## src/rtl/kanagawa_fifo_read_prefetch.sv

```systemverilog
// kanagawa_fifo_read_prefetch
//
// Read-side stage behind the FIFO pointer tracker. It issues reads to a
// synchronous RAM of fixed latency and walks the read address. Returned
// words land in a small prefetch buffer, which is presented to the
// consumer over valid/ready. Reads are only issued while the in-flight
// plus buffered total is below CAP, so returned data always has a slot.
// rdreq depends only on registers and the registered `empty`, so there is
// no combinational path from out_ready to rdreq.
//
// Ports:
//   clk         clock
//   rst         synchronous, active-high reset
//   empty       from the pointer tracker (registered)
//   rdreq       pop request to the pointer tracker; also the RAM read enable
//   ram_rdaddr  RAM read address, valid while rdreq=1
//   ram_rddata  RAM read data, valid READ_LATENCY cycles after its rdreq
//   out_valid   prefetch buffer head valid
//   out_data    prefetch buffer head word
//   out_ready   consumer accept; a transfer is out_valid && out_ready
module kanagawa_fifo_read_prefetch #(
    parameter int WIDTH        = 32,
    parameter int LOG_DEPTH    = 5,
    parameter int READ_LATENCY = 2
) (
    input  logic                 clk,
    input  logic                 rst,
    input  logic                 empty,
    output logic                 rdreq,
    output logic [LOG_DEPTH-1:0] ram_rdaddr,
    input  logic [WIDTH-1:0]     ram_rddata,
    output logic                 out_valid,
    output logic [WIDTH-1:0]     out_data,
    input  logic                 out_ready
);

    localparam int CAP = READ_LATENCY + 2;
    localparam int PW  = $clog2(CAP) + 1;
    localparam int IW  = $clog2(CAP);
    localparam logic [PW-1:0] CAP_P = PW'(CAP);

    logic                    hold;
    logic [PW-1:0]           occupancy;
    logic [READ_LATENCY-1:0] inflight;
    logic [LOG_DEPTH-1:0]    rd_addr;
    logic [WIDTH-1:0]        mem [CAP];
    logic [PW-1:0]           wr_ptr;
    logic [PW-1:0]           rd_ptr;
    logic [PW-1:0]           count;
    logic                    pop;
    logic                    wr_en;

    // Pointers wrap at CAP, which need not be a power of two.
    function automatic logic [PW-1:0] ptr_next(input logic [PW-1:0] p);
        if (p == CAP_P - PW'(1)) begin
            return '0;
        end
        return p + PW'(1);
    endfunction

    // The upstream empty flag comes out of reset low even though the FIFO
    // is empty, so issue is suppressed during rst and for one cycle after.
    assign rdreq      = !rst && !hold && !empty && (occupancy < CAP_P);
    assign ram_rdaddr = rd_addr;
    assign pop        = out_valid && out_ready;
    assign wr_en      = inflight[READ_LATENCY-1];
    assign out_valid  = (count != '0);
    assign out_data   = mem[rd_ptr[IW-1:0]];

    // Control state: hold flag, read address, in-flight shift register,
    // occupancy and buffer pointers. A reset discards in-flight reads by
    // clearing the shift register, so late RAM data is never captured.
    always_ff @(posedge clk) begin
        if (rst) begin
            hold      <= 1'b1;
            rd_addr   <= '0;
            inflight  <= '0;
            occupancy <= '0;
            wr_ptr    <= '0;
            rd_ptr    <= '0;
            count     <= '0;
        end else begin
            hold <= 1'b0;

            if (rdreq) begin
                rd_addr <= rd_addr + LOG_DEPTH'(1);
            end

            inflight[0] <= rdreq;
            for (int i = 1; i < READ_LATENCY; i++) begin
                inflight[i] <= inflight[i-1];
            end

            if (rdreq && !pop) begin
                occupancy <= occupancy + PW'(1);
            end else if (!rdreq && pop) begin
                occupancy <= occupancy - PW'(1);
            end

            if (wr_en) begin
                wr_ptr <= ptr_next(wr_ptr);
            end
            if (pop) begin
                rd_ptr <= ptr_next(rd_ptr);
            end

            if (wr_en && !pop) begin
                count <= count + PW'(1);
            end else if (!wr_en && pop) begin
                count <= count - PW'(1);
            end
        end
    end

    // Buffer storage; contents need no reset since count gates visibility.
    always_ff @(posedge clk) begin
        if (!rst && wr_en) begin
            mem[wr_ptr[IW-1:0]] <= ram_rddata;
        end
    end

    // Simulation checks of the internal invariants.
    logic             stall_q;
    logic [WIDTH-1:0] data_q;

    always_ff @(posedge clk) begin
        if (rst) begin
            stall_q <= 1'b0;
        end else begin
            stall_q <= out_valid && !out_ready;
        end
        data_q <= out_data;
    end

    always_ff @(posedge clk) begin
        if (!rst) begin
            assert (!(rdreq && empty));
            assert (occupancy <= CAP_P);
            assert (!(wr_en && count == CAP_P));
            if (stall_q) begin
                assert (out_valid && out_data == data_q);
            end
        end
    end

endmodule

```

## config.mk

```make
export PLATFORM = asap7
export DESIGN_NAME = kanagawa_fifo_read_prefetch
export DESIGN_NICKNAME = d
export VERILOG_FILES = /design/src/rtl/kanagawa_fifo_read_prefetch.sv
export SDC_FILE = /design/constraint.sdc
export NUM_CORES = 1
export LEC_CHECK = 0
export BUFFER_PORTS_ARGS = -buffer_cell BUFx4_ASAP7_75t_R
export CAP_MARGIN = 25
export CORE_UTILIZATION = 39
export CORNER = TC
export CTS_CLUSTER_DIAMETER = 8
export DETAILED_ROUTE_END_ITERATION = 8
export PLACE_DENSITY_LB_ADDON = 0.25
export SYNTH_ARGS = -nofsm -noshare
export SYNTH_HDL_FRONTEND = slang
export SYNTH_SLANG_ARGS = --single-unit
```

## constraint.sdc

```tcl
# times in ps, capacitances in fF
create_clock -name clk -period 340 [get_ports clk]
set_input_delay 51 -clock clk [delete_from_list [all_inputs] [get_ports clk]]
set_output_delay 51 -clock clk [all_outputs]
set_load 1 [all_outputs]
```

---- After elaboration in Yosys (flattened, before gate mapping) ----
Memories as Yosys holds them, arrays and structs flattened. A register that Yosys moved wholly into a read port is not among the register bits.
Index checks and enable logic that the tools add are counted.
W data, S select, Z words.
word-level totals
  input port bits ......................... 36
  flip-flop bits (word level) ............. 20
  output and inout bits ................... 39
  logic and storage cells ................. 55
  bits in writable memories ............... 128
  memories ................................ 1
memories
  memory  words  bits a word  rd ports  clocked after Yosys merged registers in  write ports  line  source
  mem     4      32           1         1                                        1            46    logic [WIDTH-1:0] mem [CAP];
operators by class
  $lt $le $gt $ge ......................... 1
  mux-type cells .......................... 19
  add/subtract/negate cells ............... 7
  reduce and logical (&&, ||, !) cells .... 18
  equal/unequal tests ..................... 2
operators by type and width
  cell                   count
  $mux W3                8
  $add A3 B1 Y3 const B  4
  $logic_and A1 B1 Y1    9
  $mux W1                9
  $eq A3 B2 Y1 const B   2
  $logic_not A1 Y1       6
  $sub A3 B1 Y3 const B  2
  $add A5 B1 Y5 const B  1
  $mux W2                2
  $reduce_bool A2 Y1     2
  $lt A3 B3 Y1 const B   1
  $reduce_bool A3 Y1     1

---- Depth between registers and ports, before layout ----
Gate-level depths: netlist of the first run.
  word-level depth ........................ 8
  depth in mapped cells ................... 9

---- Least setup slack after synthesis of the first run ----
Ideal clock, no wire load.
  path type ............................... reg2reg
  start point ............................. reg count[0]
  end point ............................... reg count[2]
  stages on the path, launching flop included .. 10
  data required time ...................... 322.1 ps
  library setup time ...................... 17.9 ps
  clock period less this slack ............ 285.8 ps
  path slack .............................. 54.2 ps
  path buffers ............................ 0
  arrival time ............................ 268.0 ps
  cell sequence ........................... DFFHQNx1 AND3x4 INVx3 AND2x2 NOR2x1 FAx1 INVx1 AND4x1 OA21x2 OA21x2
between the ends
  longest elaborated chain between the ends .. 5
  elaborated cells on any way between the ends .. 10
  those cells by class .................... add/sub: 2; mux: 2; reduce/logical: 6
ends and longest elaborated chain
  what                                                  line  source
  start, declared                                       49    logic [PW-1:0] count;
  start signal, assigned                                108   count <= count + PW'(1);
  start signal, assigned                                110   count <= count - PW'(1);
  $reduce_bool A3 Y1 (*)                                67    assign out_valid = (count != '0);
  net out_valid                                         32    output logic out_valid,
  $logic_and A1 B1 Y1 (*)                               65    assign pop = out_valid && out_ready;
  $logic_not A1 Y1                                      107   if (wr_en && !pop) begin
  $logic_and A1 B1 Y1                                   107
  $mux W3 / $reduce_bool A2 Y1 (equally long branches)  n/a
The timed path passes the listed nets; every way through them passes the cells marked *. The select of a mux whose other input is x is not followed.
A chain may end at the register's enable or synchronous reset.

==> results of run 1 <==
[metrics by stage]
step | cell area [µm²] | instances | hold WS [ps]
after floorplan | 97.8 | 763 | 40.4
after global placement | 105 | 917 | 51.4
after detailed placement | 105 | 917 | 49.6
after CTS | 118 | 999 | 2.09
after global routing | 118 | 1000 | 5.97
final | 118 | 1000 | 10.0
[path summary, 6_finish.rpt]
check,cells after the start,endpoint,slack [ps],startpoint
setup / recovery,7,out_data[15],-20,flop
hold / removal,3,inflight[0]$_SDFF_PP0_,10,empty
setup reg to reg,9,count[2]$_SDFFE_PP0P_,41,count[0]$_SDFFE_PP0P_
hold reg to reg,1,inflight[1]$_SDFF_PP0_,50,inflight[0]$_SDFF_PP0_
[routing by layer]
| layer | global-route usage | up-vias |
|---|---|---|
| M1 | - | 2686 |
| M5 | 0.0174 | 0 |
| M7 | 0 | - |
| M6 | 0 | 0 |
| M4 | 0.0219 | 53 |
| M2 | 0.155 | 3272 |
| M3 | 0.129 | 184 |
[cell type report]
class                           count  area (µm²)
Fill cell                        1288         128
Multi-Input combinational cell    484        46.4
Sequential cell                   148        43.2
Timing Repair Buffer              139        15.7
Clock buffer                       26        5.58
Inverter                           81        3.66
Tap cell                          116        3.38
Clock inverter                      6       0.525
[tightest hold or removal path: cells and delay by family]
| kind | cells | cell delay (ps) |
|---|---|---|
| buffers and inverters | 1 | 20 |
| AND/OR/NAND/NOR | 2 | 35 |
[power by group]
| group | switching (µW) | total (µW) | internal [µW] |
|---|---|---|---|
| clock network | 206 | 557 | 351 |
| logic | 304 | 794 | 490 |
| registers | 67.9 | 733 | 666 |
| total | 578 | 2080 | 1510 |
[cell usage in the layout, fill, tap and decap left out, types with 22 or more instances in the layout]
cell	Yosys	routed
BUFx4	0	43
AO21x2	28	28
NOR2x1	167	167
BUFx10	0	22
BUFx2	27	34
INVx1	78	77
NAND2x2	0	22
AO21x1	167	167
DFFHQNx1	148	147
BUFx4f	1	38
OA211x2	36	36
[kinds of logic (layout without fill, tap and decap cells)]
kind of cell | Yosys count | count (layout) | synth area share
XOR/XNOR | 5 | 5 | 0.00835
adder cells (fa/ha/maj) | 2 | 2 | 0.00417
buffers and inverters | 131 | 252 | 0.0973
AND/OR/NAND/NOR | 234 | 234 | 0.212
flip-flops | 148 | 148 | 0.441
AO/OA/AOI/OAI | 243 | 243 | 0.237
[state kept, by name, summed over array words and instances (netlist names), named ones only]
name	flops
hold	1
rd_ptr	2
count	3
ram_rdaddr	5
inflight	2
wr_ptr	2
mem	128
occupancy	3
[what timing repair did]
item                                    in CTS  in global routing
hold endpoints to repair                   118                  1
hold buffers                                33                  1
endpoints found under the setup margin      32                 32
resized for setup                           74                 14
setup buffers                                7                  0
cloned                                      10                  0
pin swaps                                    5                 12
==> flow_summary.ini, run 1 <==
[drt]
wl_m4_um = 85
drt-wirelength-per-cell_um = 1.69
m2_length_um = 771
highest_layer = M5
finalWirelength_mm = 1.69
wl_m3_um = 792
ant_nets = 0
drc = 0
vias = 6195
drt_pass1_iterations = 3
first_iter_violations = 110
vias_per_cell = 6.20

[setup_path]
slowest_delay_ps = 66
required_ps = 289
cp-start-kind = flop
critPathTopFamily = buffers and inverters
path_common_cell = BUFx12f
path_class = reg2out
critPathBufInv = 4
crit_arrival_ps = 309
crit_chain = BUFx6f -> BUFx12f -> BUFx12f -> NAND2x2 -> OA211x2 -> AO21x1 -> BUFx4f
worstPathMaxFanout = 8
slowest_stage = DFFHQNx3
critPathCaptureType = primary output

[logic_synthesis]
netlist_instances = 763
ys_ff_latch = 148
synth_ff_type = DFFHQNx1
ys_warn_count = 1
synthTopCellsByArea = DFFHQNx1, AO21x1, NOR2x1
synth_area_um2 = 97.8
synth_commonest_cells = AO21x1, NOR2x1, DFFHQNx1
synth_nets = 801
async_reset_ff_frac = 0
synth_top_area_frac = 0.441
ys_seq_area_frac = 0.441
synth_area_leader_cell = DFFHQNx1
avgSynthCellArea_um2 = 0.128
ys_types = 33

[cells_and_area]
drive_above_1_share = 0.322
nNetsFinal = 909
antenna_cells = 0
areaGrowthSynthToFinish_pct = 21.2
final_util = 0.480

[worst_hold_path]
worst_hold_path_type = in2reg

[sta]
fin_ws_ps = -20.0
finalMaxSlewViolations = 0
post-route-period-util = 1.06
max-slew-margin-rel = 0.626
worst_pin_slew_ps = 120
finalSetupTns_ps = -407
max_freq_mhz = 2780
fin_skew_ps = 4.81
rsz0062_at_grt = true
hold_viol_final = 0
fin_crit_ps = 360
setup_viol = 26

[run]
maxCapViolations = 0

[floorplan]
die_w_um = 17.8
start_util = 0.396
rows = 58
die_h_um = 17.8
io_pins = 75
die_area_um2 = 318
core_area_um2 = 247

[pwr]
peakVddDrop_mv = 5.39
cellLeakagePower_uw = 0.119
power_density_nw_per_um2 = 17600
power_uw = 2080

[placement]
gp_congestion = 0.510
post-place-ws_ps = 44.4
portBuffers = 74
place_hpwl_mm = 1.00

[outcome]
failed_checks = setup timing
outcome = finished with violations

[clocking]
root_buffer = BUFx4
cts_tree = built
cts.clk_slew.worst_paths_ps = 15
numClockSinks = 148
clockBufferDepth = 2
cts_max_level = 4
numCtsBuffers = 17
clk_latency_ps = 83

[global_route]
grt_pass1_vias = 5894
grt_max_degree = 65
grt_first_pass_wirelength_mm = 2.74
groute.usage.overall = 0.0659
grt_overflow = 0
(Power assumes the default switching activity.)
==> run 2, diff against run 1 <==
Settings changed: REMOVE_ABC_BUFFERS set to 1.
==> run 2 against run 1 <==
Against the previous run:
- the flow still finishes with violations (setup timing)
- core utilization down 0.87 points
- global-route usage about the same
- power decreased by 0.99%
- combinational power down 4.0%
- via count up 1.6%
- final cell count fell by 0.70%
- critical path depth is 1 lower
- non-clock buffer count down 7
- cell area decreased by 1.8%
- fmax rose by 1.1%
- clock skew rose by 0.56 ps
- critical path type unchanged
- largest cell class unchanged
- highest routed layer unchanged
==> flow_summary.ini, run 2 (synthesis results as in run 1) <==
[outcome]
outcome = finished with violations
failed_checks = setup timing

[cells_and_area]
layout_common_cells = NOR2x1, AO21x1, DFFHQNx1
nNetsFinal = 902
antenna_cells = 0
final_area_um2 = 116
drive_above_1_share = 0.291
areaGrowthSynthToFinish_pct = 18.9
largest_reg_flops = 128

[global_route]
grt_first_pass_wirelength_mm = 2.74
grt_overflow = 0
grt_max_degree = 65
grt-busiest-layer = M2
m4_usage = 0.0264
grt_pass1_vias = 5881
grtUsagem3 = 0.126
m2_usage = 0.153
groute.usage.overall = 0.0656

[sta]
whs_ps = 8.47
post-route-period-util = 1.05
worst_pin_slew_ps = 132
finalMaxSlewViolations = 0
max-slew-margin-rel = 0.588
fin_crit_ps = 356
max_freq_mhz = 2810
fin_ws_ps = -16.1
hold_viol_final = 0
rsz0062_at_grt = true
setup_viol = 32
fin_skew_ps = 5.37

[clocking]
clockBufferDepth = 2
numCtsBuffers = 17
cts_max_level = 4
cts.clk_slew.worst_paths_ps = 16
clk_latency_ps = 84
cts_tree = built
numClockSinks = 148
root_buffer = BUFx4

[drt]
ant_nets = 0
drt-wirelength-per-cell_um = 1.74
vias = 6294
first_iter_violations = 167
vias_per_cell = 6.34
finalWirelength_mm = 1.73
drt_pass1_iterations = 4
drc = 0

[pwr]
cellLeakagePower_uw = 0.114
power_uw = 2060
peakVddDrop_mv = 7.01
power_density_nw_per_um2 = 17700

[floorplan]
start_util = 0.396
die_h_um = 17.8
io_pins = 75
die_area_um2 = 318
die_w_um = 17.8
core_area_um2 = 247
rows = 58

[setup_path]
path_class = reg2out
required_ps = 289
worstPathMaxFanout = 6
crit_arrival_ps = 305
crit_chain = BUFx6f -> BUFx4f -> NAND2x1 -> OA211x2 -> AO21x1 -> BUFx4
critPathCaptureType = primary output
cp-start-kind = flop
slowest_stage = DFFHQNx3
slowest_delay_ps = 72
regToRegStartpoint = count[0]$_SDFFE_PP0P_

[placement]
place_hpwl_um = 983
place_area_um2 = 104
portBuffers = 74
gp_congestion = 0.514

[worst_hold_path]
holdCritStartpoint = empty
worst_hold_path_type = in2reg

[run]
maxCapViolations = 0
[run 2: changes by cell type in the layout (fill, tap and decap cells not counted), sizes merged]
cell	before	now
CKINVDC	0	1
BUF	165	155
INV	87	89
[run 2: path summary, 6_finish.rpt]
check	to	slack (ps)	cells past startpoint
worst max register to register	count[2]$_SDFFE_PP0P_	42	9
worst max-delay path	out_data[13]	-16	6
worst min-delay path	inflight[0]$_SDFF_PP0_	8	3
worst min register to register	inflight[1]$_SDFF_PP0_	49	1
[run 2: final cells by class]
| cell class | count | area [µm²] |
|---|---|---|
| Timing Repair Buffer | 132 | 14.5 |
| Fill cell | 1289 | 131 |
| Tap cell | 116 | 3.38 |
| Sequential cell | 148 | 43.2 |
| Inverter | 81 | 3.65 |
| Multi-Input combinational cell | 484 | 45.1 |
| Clock buffer | 23 | 5.39 |
| Clock inverter | 9 | 1.08 |
[run 2: report_power, final]
group	leakage [µW]	internal (µW)	total [µW]	switching, µW
sequential	0.0324	665	729	63.9
clock	0.00933	352	572	220
combinational	0.0725	475	762	287
total	0.114	1490	2060	571
[run 2: per-stage QoR]
step	TNS, ps	util	setup slack, ps	cells
2_1_floorplan	-12551	-	-278	713
3_3_place_gp	0	0.423	46.8	914
3_5_place_dp	0	0.423	43.5	914
4_1_cts	-506	0.465	-17.9	987
5_1_grt	-659	0.471	-25.9	993
6_report	-328	0.471	-16.1	993
[run 2: routing by layer]
layer  vias to the layer above  wire length, µm
M3                         227              798
M7                           -                0
M2                        3348              770
M6                           0                0
M5                           0               40
M4                          48              121
M1                        2671                -
[run 2: critical path, delay by kind of cell (launching register included)]
kind                   cells  cell delay [ps]
buffers and inverters      3               82
AOI/OAI and AO/OA          2               58
DFF                        1               72
and+or+nand+nor            1                9
[run 2: what timing repair did]
item                                   in CTS  in global routing
cloned                                      4                  5
setup buffers                               4                  1
setup endpoints to repair                  32                 32
gates resized for setup                    15                 28
pin swaps                                   0                  0
hold buffers                               33                  1
endpoints found under the hold margin     119                  1
